<file path="src/rtl/iguana_pkg.sv">
// Shared types, register map and reset values for the Hyperbus configuration register block.
// Holds the Regbus request/response structs, the active PHY configuration and the reset helper.
package iguana_pkg;

  localparam int HypNumChips     = 2;
  localparam int HypMaxChips     = 2;
  localparam int HypRstChipBytes = 8 * 1024;

  // Regbus request/response, laid out as the Cheshire typedef macros produce them.
  typedef struct packed {
    logic [31:0] addr;
    logic        write;
    logic [31:0] wdata;
    logic [3:0]  wstrb;
    logic        valid;
  } reg_req_t;

  typedef struct packed {
    logic [31:0] rdata;
    logic        error;
    logic        ready;
  } reg_rsp_t;

  typedef struct packed {
    logic [3:0]                        lat;
    logic                              addlat;
    logic [15:0]                       csmax;
    logic [3:0]                        rwr;
    logic [HypMaxChips-1:0][31:0]      start_addr;
    logic [HypMaxChips-1:0][31:0]      end_addr;
  } hyper_cfg_t;

  typedef enum logic { RspIdle, RspResp } rsp_state_e;
  typedef enum logic { CommitIdle, CommitPending } commit_state_e;

  localparam logic [5:0] OffLat      = 6'h00;
  localparam logic [5:0] OffAddlat   = 6'h04;
  localparam logic [5:0] OffCsmax    = 6'h08;
  localparam logic [5:0] OffRwr      = 6'h0C;
  localparam logic [5:0] OffRuleBase = 6'h10;
  localparam logic [5:0] OffCommit   = 6'h20;
  localparam logic [5:0] OffStatus   = 6'h24;

  localparam logic [3:0]  RstLat    = 4'd6;
  localparam logic        RstAddlat = 1'b1;
  localparam logic [15:0] RstCsmax  = 16'd665;
  localparam logic [3:0]  RstRwr    = 4'd6;

  function automatic hyper_cfg_t hyp_rst_cfg(input int unsigned chip_bytes);
    hyper_cfg_t c;
    c        = '0;
    c.lat    = RstLat;
    c.addlat = RstAddlat;
    c.csmax  = RstCsmax;
    c.rwr    = RstRwr;
    for (int i = 0; i < HypMaxChips; i++) begin
      c.start_addr[i] = 32'(unsigned'(i) * chip_bytes);
      c.end_addr[i]   = 32'(unsigned'(i + 1) * chip_bytes);
    end
    return c;
  endfunction

  // Byte lanes with a set strobe take the new data, the rest keep the old value.
  function automatic logic [31:0] apply_strb(input logic [31:0] old_val,
                                             input logic [31:0] new_val,
                                             input logic [3:0]  strb);
    logic [31:0] r;
    for (int b = 0; b < 4; b++) begin
      r[8*b +: 8] = strb[b] ? new_val[8*b +: 8] : old_val[8*b +: 8];
    end
    return r;
  endfunction

endpackage

</file>
<file path="src/rtl/iguana_hyper_cfg_commit.sv">
// Commit FSM: waits for an idle PHY, then copies the staged configuration to the active one.
// The update pulse is registered so it is high in the first cycle cfg_o shows the new value.
module iguana_hyper_cfg_commit import iguana_pkg::*; #(
  parameter hyper_cfg_t RstCfg = hyp_rst_cfg(HypRstChipBytes)
) (
  input  logic       clk_i,
  input  logic       rst_i,
  input  logic       commit_req_i,
  input  logic       phy_idle_i,
  input  hyper_cfg_t shadow_i,
  output hyper_cfg_t cfg_o,
  output logic       cfg_update_o,
  output logic       pending_o
);

  commit_state_e state_q, state_d;
  hyper_cfg_t    cfg_q;
  logic          update_q;
  logic          load;

  // NOTE: every output of a combinational block gets a default before any branch;
  // a path that leaves one unassigned would infer a latch.
  always_comb begin
    state_d = state_q;
    load    = 1'b0;
    case (state_q)
      CommitIdle:    if (commit_req_i) state_d = CommitPending;
      CommitPending: if (phy_idle_i) begin
        load    = 1'b1;
        state_d = CommitIdle;
      end
      default:       state_d = CommitIdle;
    endcase
  end

  // NOTE: sequential state uses non-blocking assignments so every register samples
  // the pre-edge values, independent of statement order.
  always_ff @(posedge clk_i) begin
    if (rst_i) begin
      state_q  <= CommitIdle;
      cfg_q    <= RstCfg;
      update_q <= 1'b0;
    end else begin
      state_q  <= state_d;
      update_q <= load;
      if (load) cfg_q <= shadow_i;
    end
  end

  assign cfg_o        = cfg_q;
  assign cfg_update_o = update_q;
  assign pending_o    = (state_q == CommitPending);

endmodule

</file>
<file path="src/rtl/iguana_hyper_cfg_regs.sv">
// Regbus register file holding a staged Hyperbus configuration plus a commit/status interface.
// Accesses are decoded and applied in the accepting cycle; the response is held for one RESP cycle.
module iguana_hyper_cfg_regs import iguana_pkg::*; #(
  parameter int unsigned NumChips     = HypNumChips,
  parameter int unsigned RstChipBytes = HypRstChipBytes
) (
  input  logic       clk_i,
  input  logic       rst_i,
  input  reg_req_t   reg_req_i,
  output reg_rsp_t   reg_rsp_o,
  input  logic       phy_idle_i,
  output hyper_cfg_t cfg_o,
  output logic       cfg_update_o
);

  localparam hyper_cfg_t RstCfg = hyp_rst_cfg(RstChipBytes);

  rsp_state_e  rsp_state_q, rsp_state_d;
  logic [31:0] rdata_q;
  logic        error_q;
  hyper_cfg_t  shadow_q, shadow_d;
  logic        commit_req;
  logic        pending;
  logic        accept;
  logic        hit;
  logic [31:0] rd_val;
  logic [31:0] wr_val;
  logic [5:0]  offset;
  logic        unused_addr;

  assign offset      = reg_req_i.addr[5:0];
  assign unused_addr = ^reg_req_i.addr[31:6];
  assign accept      = (rsp_state_q == RspIdle) && reg_req_i.valid;
  assign wr_val      = apply_strb(rd_val, reg_req_i.wdata, reg_req_i.wstrb);

  // Read mux doubles as the address decoder; rd_val is the current staged value for config regs.
  always_comb begin
    hit    = 1'b1;
    rd_val = '0;
    if (offset[1:0] != 2'b00) begin
      hit = 1'b0;
    end else begin
      case (offset)
        OffLat:    rd_val = {28'b0, shadow_q.lat};
        OffAddlat: rd_val = {31'b0, shadow_q.addlat};
        OffCsmax:  rd_val = {16'b0, shadow_q.csmax};
        OffRwr:    rd_val = {28'b0, shadow_q.rwr};
        OffCommit: rd_val = {31'b0, pending};
        OffStatus: rd_val = {30'b0, phy_idle_i, pending};
        default: begin
          hit = 1'b0;
          for (int i = 0; i < int'(NumChips) && i < HypMaxChips; i++) begin
            if (offset == 6'(OffRuleBase + 6'(8 * i))) begin
              hit    = 1'b1;
              rd_val = shadow_q.start_addr[i];
            end
            if (offset == 6'(OffRuleBase + 6'(8 * i + 4))) begin
              hit    = 1'b1;
              rd_val = shadow_q.end_addr[i];
            end
          end
        end
      endcase
    end
  end

  always_comb begin
    shadow_d   = shadow_q;
    commit_req = 1'b0;
    if (accept && hit && reg_req_i.write) begin
      case (offset)
        OffLat:    shadow_d.lat    = wr_val[3:0];
        OffAddlat: shadow_d.addlat = wr_val[0];
        OffCsmax:  shadow_d.csmax  = wr_val[15:0];
        OffRwr:    shadow_d.rwr    = wr_val[3:0];
        OffCommit: commit_req      = reg_req_i.wdata[0] & reg_req_i.wstrb[0];
        OffStatus: ;
        default: begin
          for (int i = 0; i < int'(NumChips) && i < HypMaxChips; i++) begin
            if (offset == 6'(OffRuleBase + 6'(8 * i)))     shadow_d.start_addr[i] = wr_val;
            if (offset == 6'(OffRuleBase + 6'(8 * i + 4))) shadow_d.end_addr[i]   = wr_val;
          end
        end
      endcase
    end
  end

  always_comb begin
    rsp_state_d = rsp_state_q;
    case (rsp_state_q)
      RspIdle: if (reg_req_i.valid) rsp_state_d = RspResp;
      RspResp: rsp_state_d = RspIdle;
      default: rsp_state_d = RspIdle;
    endcase
  end

  always_ff @(posedge clk_i) begin
    if (rst_i) begin
      rsp_state_q <= RspIdle;
      rdata_q     <= '0;
      error_q     <= 1'b0;
      shadow_q    <= RstCfg;
    end else begin
      rsp_state_q <= rsp_state_d;
      shadow_q    <= shadow_d;
      if (accept) begin
        rdata_q <= hit ? rd_val : 32'h0;
        error_q <= ~hit;
      end
    end
  end

  assign reg_rsp_o.rdata = rdata_q;
  assign reg_rsp_o.error = error_q;
  assign reg_rsp_o.ready = (rsp_state_q == RspResp);

  // A shadow write landing on the commit edge is seen by the copy as its pre-edge value.
  iguana_hyper_cfg_commit #(
    .RstCfg (RstCfg)
  ) u_commit (
    .clk_i        (clk_i),
    .rst_i        (rst_i),
    .commit_req_i (commit_req),
    .phy_idle_i   (phy_idle_i),
    .shadow_i     (shadow_q),
    .cfg_o        (cfg_o),
    .cfg_update_o (cfg_update_o),
    .pending_o    (pending)
  );

endmodule
</file>
<file path="config.mk">
export PLATFORM = asap7
export DESIGN_NAME = iguana_hyper_cfg_regs
export DESIGN_NICKNAME = d
export VERILOG_FILES = /design/src/rtl/iguana_pkg.sv /design/src/rtl/iguana_hyper_cfg_commit.sv /design/src/rtl/iguana_hyper_cfg_regs.sv
export SDC_FILE = /design/constraint.sdc
export NUM_CORES = 1
export LEC_CHECK = 0
export ABC_AREA = 1
export BUFFER_PORTS_ARGS = -buffer_cell BUFx2_ASAP7_75t_R
export CORE_MARGIN = 1.5
export CORE_UTILIZATION = 45
export CORNER = TC
export DETAILED_ROUTE_END_ITERATION = 7
export GPL_TIMING_DRIVEN = 0
export PLACE_DENSITY = 0.76
export REMOVE_ABC_BUFFERS = 1
export SYNTH_ARGS = -nofsm -noshare
export SYNTH_HDL_FRONTEND = slang
export SYNTH_SLANG_ARGS = --single-unit
</file>
<file path="constraint.sdc">
# times in ps, capacitances in fF
create_clock -name clk_i -period 777 [get_ports clk_i]
set_input_delay 77.7 -clock clk_i [delete_from_list [all_inputs] [get_ports clk_i]]
set_output_delay 77.7 -clock clk_i [all_outputs]
set_load 2 [all_outputs]
</file>
* Word level (Yosys, flattened, before mapping)
Cells that the tools add are included.
Storage, ports and cells: flip-flop bits (word level) 342, bits of input ports 73, output and inout port bits 188
Operators by class: eq/ne operators 9, muxes and demuxes 26, bitwise operators 5, reductions and logical operators 14
Operator list (count):
- 32-bit two-way mux | 6
- 32-bit case mux with 6 select lines | 1
- 8-bit two-way mux | 4
- 6-bit by 5-bit equality test with 1-bit output (second input constant) | 4
- 1-bit two-way mux | 13
- 6-bit by 4-bit equality test with 1-bit output (second input constant) | 2
- 6-bit equality test (second input constant) | 2
- 3-bit AND reduction | 4
- 2-bit AND reduction | 4
- 6-bit by 3-bit equality test with 1-bit output (second input constant) | 1
- 6-bit zero test | 1
- 6-bit OR reduction | 1
- 1-bit inverter | 4
- 1-bit case mux with 2 select lines | 2
- 1-bit logical AND | 3
- 2-bit nonzero test | 1
- 1-bit AND | 1

* Longest topological paths before layout
Gate-level depths: netlist of the first run.
word-level depth 12, gate-level depth with buffers 12, gate-level depth less buffers 10

* By module
A second synthesis of the first run with hierarchy kept.
Unflattened totals: cells, all modules 1980, area total of the unflattened synthesis 276.656 um^2
By module, submodules not included:
- iguana_hyper_cfg_regs | times used 1, cells an instance 1121, area each 139.093 um^2, seq. area each 54.529 um^2
- iguana_hyper_cfg_commit | times used 1, cells an instance 859, area each 137.562 um^2, seq. area each 45.198 um^2

* Worst setup path before layout of the first run
OpenSTA, ideal clock, no wires.
path type input to register, from in reg_req_i[41] in the netlist's numbering, to reg shadow_q[35] in the netlist's numbering, data arrival time 281.9 ps, data required time 755.5 ps, setup slack 473.7 ps, stages 11, buffers on the path 3, cell sequence BUFx6f -> OAI21x1 -> NAND2x1 -> INVx1 -> AND3x4 -> AND2x2 -> BUFx6f -> INVx2 -> BUFx2 -> AO21x1 -> AOI21x1
Between the ends: word-level cells in the longest chain between the ends 10
RTL lines:
- from (decl) | RTL line iguana_hyper_cfg_regs.sv:9 | input reg_req_t reg_req_i,
- 6-bit by 5-bit equality test with 1-bit output | RTL line iguana_hyper_cfg_regs.sv:53 | if (offset == 6'(OffRuleBase + 6'(8 * i))) begin
- 1-bit two-way mux | RTL line iguana_hyper_cfg_regs.sv:53
- 1-bit two-way mux | RTL line iguana_hyper_cfg_regs.sv:57 | if (offset == 6'(OffRuleBase + 6'(8 * i + 4))) begin
- 1-bit two-way mux | RTL line iguana_hyper_cfg_regs.sv:53
- 1-bit two-way mux | RTL line iguana_hyper_cfg_regs.sv:57
- 1-bit two-way mux | RTL line iguana_hyper_cfg_regs.sv:43 | case (offset)
- 1-bit two-way mux | RTL line iguana_hyper_cfg_regs.sv:40 | if (offset[1:0] != 2'b00) begin
- 1-bit logical AND (2 in series) | RTL line iguana_hyper_cfg_regs.sv:70 | if (accept && hit && reg_req_i.write) begin
- 3-bit AND reduction (no line)
- to (signal assigned) | RTL line iguana_hyper_cfg_regs.sv:102 | shadow_q <= RstCfg;
- to (signal assigned) | RTL line iguana_hyper_cfg_regs.sv:105 | shadow_q <= shadow_d;
- to (decl) | RTL line iguana_hyper_cfg_regs.sv:21 | hyper_cfg_t shadow_q, shadow_d;
Several ways; a longest one is shown, not always the timed one. A chain may end at the register's enable or synchronous reset.

* Final worst setup path of the first run
from in reg_req_i[42] in the netlist's numbering, to reg shadow_q[96] in the netlist's numbering
Same word-level chain as after synthesis.

==> metrics, run 1 <==
fmax ~1.5 GHz; CP max-delay cell INVx2; initial core utilization 0.456; cells after synthesis 1625; first-pass GRT wire length just under 8 mm; crit path kind in2reg; non-filler cells, final 1957; Clock transition at path regs 16 ps; Synth top area share 0.465; IO Port Bufs 234; detailed-route DRC error count 0; leading area contributor after synthesis DFFHQNx1; Post-synth top cells INVx1 (356), DFFHQNx1 (342), AOI21x1 (174), AO22x1 (140), AO21x1 (110); dpl cell area ~230 sq um; number of synthesized register bits 342; Routed M2 length 2.08 mm; CTS Sinks 342; CTS root buf BUFx8; final instance area 239 sq um; Worst Path Buf+Inv 4; Rel. slew slack 0.194; core occupancy in the finished layout 0.508; FP Rows 80; crit path cell chain BUFx2 > INVx2 > NOR2x1 > NAND2x2 > INVx1 > AND2x2 > INVx2 > AO21x1 > AOI21x1; M3 Routed Length 2.45 mm; Die W 24.8 microns; routed via count between 10000 and 15000; Tcrit/Tclk final 0.887; H-tree depth 1; CTS tree done; post-synthesis sequential area ratio 0.465; PwrDens 4000 nW/um^2; largest net degree at the start of global routing 48; vias in the first global route 13300; share of cells above drive strength 1 0.249; Skew-Pair Late Insertion Delay 90 ps; via/cell ratio between 7 and 8; dpl cells 1926; slowest cell delay on critical path roughly 130 ps; Final Hold Fails 0; Top Family by Delay on Critical Path simple AND/OR/NAND/NOR gates; Max Slew Vio Count 0; WL/cell 2.67 microns; CP Launch Type primary input; Worst R2R Setup Slack between 200 and 250 ps; fin crit period 689 ps; Post-CTS Setup Inserts 0; DR iter-0 viols 215; GPL Wtd Cong 0.542; worst path required time 850 ps; worst-path fanout max 33; Die H 24.8 microns; placed wire-length estimate 3.52 mm; clk_skew 9.86 ps; synth-to-layout area growth 11.5%; FFs w/ async S/R, synth 0; DRT Wirelength 5.22 mm; setup violators final 0; GRT Util Overall 0.0990; Synth Cell Area 214 sq um; Worst setup EP type flop; TritonCTS Buffers 19; Netlist cell types 31; worst slew pin tran 258 ps; Post-CTS Resized 0; Crit path top cell by count INVx2; Clock Path Buffers 3; M4 wire length 540 microns; P_leak 227 nW; Ys Warns 1; # diodes 0; # hold bufs at CTS 0; status finished clean; Core Region between 400 and 500 sq um; Top FF cell, synth DFFHQNx1; die area slightly above 600 sq um; antenna-violating nets left 0; maximum VDD drop 2.73 mV; HP Class in2reg; nets@finish around 1900; Boundary Pins 261; TritonRoute pass-1 iters 4; CP Data Arrival Time 762 ps; syn avg cell area 0.132 sq um; RSZ-0062 raised after global routing false; largest cells by area after synthesis DFFHQNx1 (47%), AOI21x1 (9.5%), AO22x1 (8.6%); grt total ovfl 0; most numerous cell in the Yosys netlist INVx1; # Max-Cap Violations 0
-- worst register-to-register path, stage by stage, from the launching register on --
cell and delay (ps):
DFFHQNx1 58, AND2x2 90, AND3x4 65, AND2x2 122, INVx2 140, AO21x1 66, AOI21x1 14
-- cells in the final DEF, fill, tap and decap left out, drive strengths merged, types with 50 or more instances in the layout --
cell type	netlist	final
INV	368	371
AND2	56	56
AO21	110	110
BUF	112	281
NOR2	56	56
DFFHQN	342	342
OAI21	50	50
OA21	79	79
AO22	140	140
AOI21	174	174
-- flip-flops by register name, indices dropped and copies added (netlist names) --
name and count:
rdata_q 32, u_commit.cfg_o 153, shadow_q 153, error_q 1
u_commit.cfg_update_o 1, u_commit.pending_o 1, rsp_state_q 1
-- logic make-up (layout without fill, tap and decap cells) --
kind of cell           count (synthesis)  after routing  synth area share
buffers and inverters                480            652             0.119
AO/OA/AOI/OAI                        594            594             0.318
AND/OR/NAND/NOR                      209            209            0.0967
flip-flops                           342            342             0.465
-- path summary, 6_finish.rpt --
check                start                 end  cells past startpoint
max          reg_req_i[42]        shadow_q[96]                      9
min           reg_req_i[0]         rsp_state_q                      2
max reg2reg    rsp_state_q         shadow_q[1]                      6
min reg2reg   shadow_q[46]  u_commit.cfg_o[46]                      1
-- per-layer routing --
layer | up-vias | part of all wire | global-route usage
M7 | - | 0 | 0
M6 | 0 | 0.00038 | 0
M5 | 2 | 0.026 | 0.0149
M4 | 146 | 0.10 | 0.0307
M3 | 913 | 0.47 | 0.199
M2 | 8146 | 0.40 | 0.238
M1 | 5586 | - | -
-- final cells by class --
cell class,instances,area (sq um)
fillers,2312,231
flip-flops and latches,342,99.7
multi-input cells,803,89.0
repair buffers,253,21.8
inverters,368,16.4
clock buffers,28,7.16
well taps,160,4.67
clock inverters,3,0.219
-- metrics by stage --
| stage | setup TNS, ps | total power [mW] | setup WS, ps | hold WS, ps |
|---|---|---|---|---|
| final | 0 | 0.956 | 88.1 | 7.18 |
| after global routing | 0 | 0.975 | 71.3 | 2.19 |
| after CTS | 0 | 0.960 | 96.5 | 3.48 |
| after detailed placement | 0 | 0.603 | 11.1 | 54.8 |
| after global placement | -96026 | 0.600 | -582 | 55.5 |
| after floorplan | -1287 | 0.580 | -9.19 | 53.8 |
-- report_power, final --
group | total (mW) | switching (mW) | internal, mW
Clock | 0.372 | 0.179 | 0.193
Combinational | 0.0576 | 0.0364 | 0.0210
Sequential | 0.527 | 0.00107 | 0.525
No activity file was read; power rests on OpenSTA's default activity.
==> run 2: changes to the inputs <==
--- a/config.mk
+++ b/config.mk
@@ -5,7 +5,6 @@
 export SDC_FILE = /design/constraint.sdc
 export NUM_CORES = 1
 export LEC_CHECK = 0
-export ABC_AREA = 1
 export BUFFER_PORTS_ARGS = -buffer_cell BUFx2_ASAP7_75t_R
 export CORE_MARGIN = 1.5
 export CORE_UTILIZATION = 45
==> metrics, run 2 <==
RSZ-0062 raised after global routing false; Die W about 25 microns; Die H 24.9 microns; die area 619 sq um; CTS Sinks 342; nets@finish 1746; Boundary Pins between 200 and 300; cells after synthesis 1496; H-tree depth 1; pre-CTS worst setup slack 275 ps; Critical Path Start rsp_state_q; routed via count 15200; HP Class in2reg; Final Hold Fails 0; via/cell ratio 8.21; most numerous cell in the Yosys netlist DFFHQNx1; crit path cell chain AND2x2 > AND5x1 > NAND2x1 > BUFx10 > BUFx6f > OAI21x1 > OA21x2; largest net degree at the start of global routing 66; CP Depth 7; CP Launch Type flop; Final Power 0.990 mW; synth-to-layout area growth 14.3%; Clock transition at path regs 17 ps; FFs w/ async S/R, synth 0; TritonRoute pass-1 iters 4; Setup WS post-layout approximately 300 ps; clk_skew a little under 10 ps; FP Rows 80; Synth Cell Area 215 sq um; largest cells by area after synthesis DFFHQNx1 (46%), OAI22x1 (11%), OAI21x1 (6.4%); GRT Util Overall 0.101; leading area contributor after synthesis DFFHQNx1; Worst R2R Setup Slack 297 ps; post-synthesis sequential area ratio 0.463; r2r startpoint rsp_state_q; DR iter-0 viols 416; # Max-Cap Violations 0; number of synthesized register bits about 340; setup violators final 0; TritonCTS Buffers 20; Netlist cell types 38; GPL Wtd Cong 0.570; worst reg-to-reg path cell count 7; fin crit period 480 ps; Worst Path Buf+Inv 2; Layout fillers approximately 2200; # diodes 0; Post-synth top cells DFFHQNx1 (342), INVx1 (242), OAI22x1 (157), OAI21x1 (118), BUFx2 (105); Max Slew Vio Count 0; crit path kind reg2reg; grt total ovfl 0; PwrDens approximately 4000 nW/um^2; worst-path fanout max 36; Top Family by Delay on Critical Path simple AND/OR/NAND/NOR gates; worst path required time 855 ps; status finished clean; CP max-delay cell AND5x1; CTS root buf BUFx8; Clock Path Buffers 3; CP Data Arrival Time 558 ps; P_leak 240 nW; initial core utilization 0.457; Tcrit/Tclk final 0.618; share of cells above drive strength 1 0.315; commonest non-fill, non-tap cell in the layout DFFHQNx1; maximum VDD drop 3.62 mV; Critical Path End shadow_q[56]; vias in the first global route ~14000; fmax about 2.1 GHz; worst slew pin tran 231 ps; Post-CTS Resized 0; # hold bufs at CTS 0; Core Region ~470 sq um; CTS tree done; Total Neg Setup Slack 0 ps; first-pass GRT wire length 8.00 mm; Top FF cell, synth DFFHQNx1; slowest cell delay on critical path around 100 ps; reg2reg end shadow_q[56]; detailed-route DRC error count 0; placed wire-length estimate roughly 3.9 mm; antenna-violating nets left 0; Rel. slew slack 0.278; Ys Warns 1; most frequent cells in the layout DFFHQNx1 (342), INVx1 (241), BUFx2 (234); IO Port Bufs about 230; Post-CTS Setup Inserts 0; syn avg cell area 0.144 sq um; Synth top area share 0.463; Skew-Pair Late Insertion Delay 91 ps; Worst setup EP type flop; DRT Wirelength 5.42 mm; WL/cell 2.93 microns
run 2: how the worst min path moves through the flow:
stage	from	end	slack, ps	depth (start not counted)
6_report	reg_req_i[8]	shadow_q[135]	25	4
3_5_place_dp	u_commit.cfg_o[151]	u_commit.cfg_o[151]	52	1
2_1_floorplan	u_commit.cfg_o[109]	u_commit.cfg_o[109]	51	1
5_1_grt	reg_req_i[8]	shadow_q[135]	21	4
4_1_cts	reg_req_i[8]	shadow_q[135]	21	4
3_3_place_gp	u_commit.cfg_o[139]	u_commit.cfg_o[139]	52	1
run 2: stage by stage:
stage / util / std cells / hold slack, ps / instance area, sq um
after detailed placement: 0.505 / 1811 / 52.4 / 238
after global placement: 0.481 / 1758 / 52.2 / 227
after floorplan: - / 1364 / 51.0 / 205
final: 0.522 / 1846 / 25.3 / 246
after global routing: 0.522 / 1846 / 21.3 / 246
after CTS: 0.522 / 1846 / 21.0 / 246
run 2: routing by layer:
metal  wire, microns  GRT usage  up-vias
M1                 -          -     5618
M4               621     0.0332      173
M3              2660      0.209     1043
M5               156     0.0195        0
M2              1980      0.230     8322
M7                 0          0        -
M6                 0          0        0
run 2: where the power goes:
part / switching (mW) / leakage (nW) / internal [mW]
registers: 0.00259 / 74.8 / 0.526
logic: 0.0418 / 153 / 0.0257
clock network: 0.189 / 12.3 / 0.204
total: 0.233 / 240 / 0.756
run 2: cell type report:
type	instances	area (sq um)	share of cell area
sequential	342	99.7	0.405
clock inverter	8	0.948	0.00385
timing repair buffer	287	28.1	0.114
inverter	242	10.6	0.0431
multi-input combinational	780	94.7	0.385
clock buffer	27	7.36	0.0299
tap	160	4.67	0.0190
run 2: cells by family (layout without fill, tap and decap cells):
group | after synthesis | in the layout | synth area share
DFF | 342 | 342 | 0.463
buffers and inverters | 374 | 564 | 0.0973
AOI/OAI and AO/OA | 546 | 546 | 0.338
and+or+nand+nor | 234 | 234 | 0.101
run 2: tightest hold or removal path, delay by kind of cell:
kind,cells,cell delay (ps)
buf+inv,2,23
compound gates,2,29
==> run 3: changes to the inputs <==
--- a/config.mk
+++ b/config.mk
@@ -11,7 +11,7 @@
 export CORNER = TC
 export DETAILED_ROUTE_END_ITERATION = 7
 export GPL_TIMING_DRIVEN = 0
-export PLACE_DENSITY = 0.76
+export PLACE_DENSITY = 0.79
 export REMOVE_ABC_BUFFERS = 1
 export SYNTH_ARGS = -nofsm -noshare
 export SYNTH_HDL_FRONTEND = slang
==> constraint.sdc (replaced) <==
# times in ps, capacitances in fF
create_clock -name clk_i -period 425 [get_ports clk_i]
set_input_delay 42.5 -clock clk_i [delete_from_list [all_inputs] [get_ports clk_i]]
set_output_delay 42.5 -clock clk_i [all_outputs]
set_load 2 [all_outputs]
==> metrics, run 3 (synthesized netlist as in run 2, its figures left out) <==
status finished clean; Max Slew Vio Count 0; Routed M2 length between 1.5 and 2 mm; worst slew pin tran roughly 250 ps; r2r startpoint rsp_state_q; Worst Path Buf+Inv 2; Combinational Power Share 0.072; CP max-delay cell OR2x2; Die H 24.9 microns; RSZ-0062 raised after global routing false; CP Data Arrival Time 485 ps; TritonCTS Buffers 19; crit path cell chain NAND2x1 > BUFx6f > BUFx10 > OR4x1 > OR2x2 > AO221x1 > NAND2x1; DR iter-0 viols 368; setup violators final 0; Tcrit/Tclk final 0.961; nets@finish 1751; GPL Wtd Cong about 0.57; switch share 0.239; die area 619 sq um; Worst R2R Setup Slack 17 ps; fmax 2.45 GHz; antenna-violating nets left 0; crit path kind reg2reg; final hold slack about 4.0 ps; share of cells above drive strength 1 0.318; reg2reg end shadow_q[141]; hold depth 4; WL/cell 2.97 microns; # Max-Cap Violations 0; CP Launch Type flop; Internal about 1.3 mW; placed wire-length estimate 3.93 mm; synth-to-layout area growth 14.5%; Die W 24.9 microns; worst reg-to-reg path cell count 7; IO Port Bufs 234; detailed-route DRC error count 0; FP Rows 80; CTS Sinks 342; Skew-Pair Late Insertion Delay roughly 94 ps; switching power approximately 0.42 mW; initial core utilization 0.457; Rel. slew slack 0.233; fin crit period approximately 410 ps; HP Class in2reg; CTS root buf BUFx8; GRT Util Overall 0.103; Clock Path Buffers 3; Total Neg Setup Slack 0 ps; worst path required time 502 ps; Clock power frac 0.380; Post-CTS Setup Inserts 0; P_leak 240 nW; CTS tree done; slowest cell delay on critical path between 70 and 80 ps; DRT Wirelength 5.50 mm; TritonRoute pass-1 iters 4; Clock transition at path regs 17 ps; first-pass GRT wire length approximately 8 mm; vias in the first global route 14200; Boundary Pins 261; Flop pwr share 0.548; Core Region 471 sq um; grt total ovfl 0; Worst setup EP type flop; Crit path top cell by count NAND2x1; worst-path fanout max 19; Worst Hold Launch reg_req_i[18]; Final Hold Fails 0; routed via count 15300; Hold Path Sink shadow_q[13]; commonest non-fill, non-tap cell in the layout DFFHQNx1; clk_skew 9.96 ps; maximum VDD drop 5.38 mV; Top Family by Delay on Critical Path simple AND/OR/NAND/NOR gates; # diodes 0; M4 wire length between 600 and 700 microns; M3 Routed Length 2.76 mm; H-tree depth 1; via/cell ratio 8.30; most frequent cells in the layout DFFHQNx1 (342), BUFx2 (244), INVx1 (241); largest net degree at the start of global routing 69; PwrDens roughly 7100 nW/um^2
run 3: changes by cell type in the layout (fill, tap and decap cells not counted), moves of 2 or more:
cell / previous run / this run
BUFx6f: 20 / 10
INVx5: 4 / 0
BUFx2: 234 / 244
INVx3: 3 / 1
BUFx10: 24 / 32
run 3: final cells by class:
class	count	area (sq um)
Clock buffer	27	6.63
Clock inverter	5	0.977
Fill cell	2249	225
Inverter	242	10.6
Multi-Input combinational cell	780	95.0
Sequential cell	342	99.7
Tap cell	160	4.67
Timing Repair Buffer	293	29.0
run 3: power by group through the flow:
stage | Sequential (mW) | Clock (mW) | Combinational [mW]
CTS | 0.969 | 0.672 | 0.126
global route | 0.964 | 0.699 | 0.131
finish | 0.966 | 0.670 | 0.126
floorplan | 1.00 | 0 | 0.0680
detailed placement | 1.00 | 0 | 0.124
global placement | 1.00 | 0 | 0.112
run 3: how the worst max path moves through the flow:
| stage | cells after the start | start | to |
|---|---|---|---|
| after floorplan | 3 | u_commit.pending_o | u_commit.cfg_o[0] |
| after global placement | 4 | rst_i | u_commit.cfg_o[2] |
| after detailed placement | 8 | rsp_state_q | shadow_q[123] |
| after CTS | 7 | rsp_state_q | shadow_q[92] |
| after global routing | 7 | rsp_state_q | shadow_q[139] |
| final | 7 | rsp_state_q | shadow_q[141] |
run 3: tightest hold or removal path: cells and delay by family:
family	cells	cell delay [ps]
simple gates	2	27
compound gates	1	20
buf+inv	1	18
run 3: timing repair:
action | in CTS | in global routing
resized for setup | 3 | 1
hold buffers | 8 | 0
setup endpoints to repair | 44 | 16
endpoints found under the hold margin | 13 | 0
run 3: through the flow:
| stage | instances | worst slack, ps | total power, mW | area (sq um) | util |
|---|---|---|---|---|---|
| floorplan | 1364 | -582 | 1.07 | 205 | - |
| global placement | 1758 | -1232 | 1.11 | 227 | 0.481 |
| detailed placement | 1809 | -58.2 | 1.12 | 238 | 0.505 |
| CTS | 1849 | 3.04 | 1.77 | 246 | 0.523 |
| global route | 1849 | 5.17 | 1.79 | 247 | 0.523 |
| finish | 1849 | 16.7 | 1.76 | 247 | 0.523 |
run 3: per-layer routing:
layer  part of all wire  vias to the layer above  global-route usage
M1                    -                     5626                   -
M2                 0.36                     8539               0.227
M3                 0.50                     1006               0.222
M4                 0.11                      169              0.0316
M5                0.028                        0              0.0186
M6                    0                        0                   0
M7                    0                        -                   0
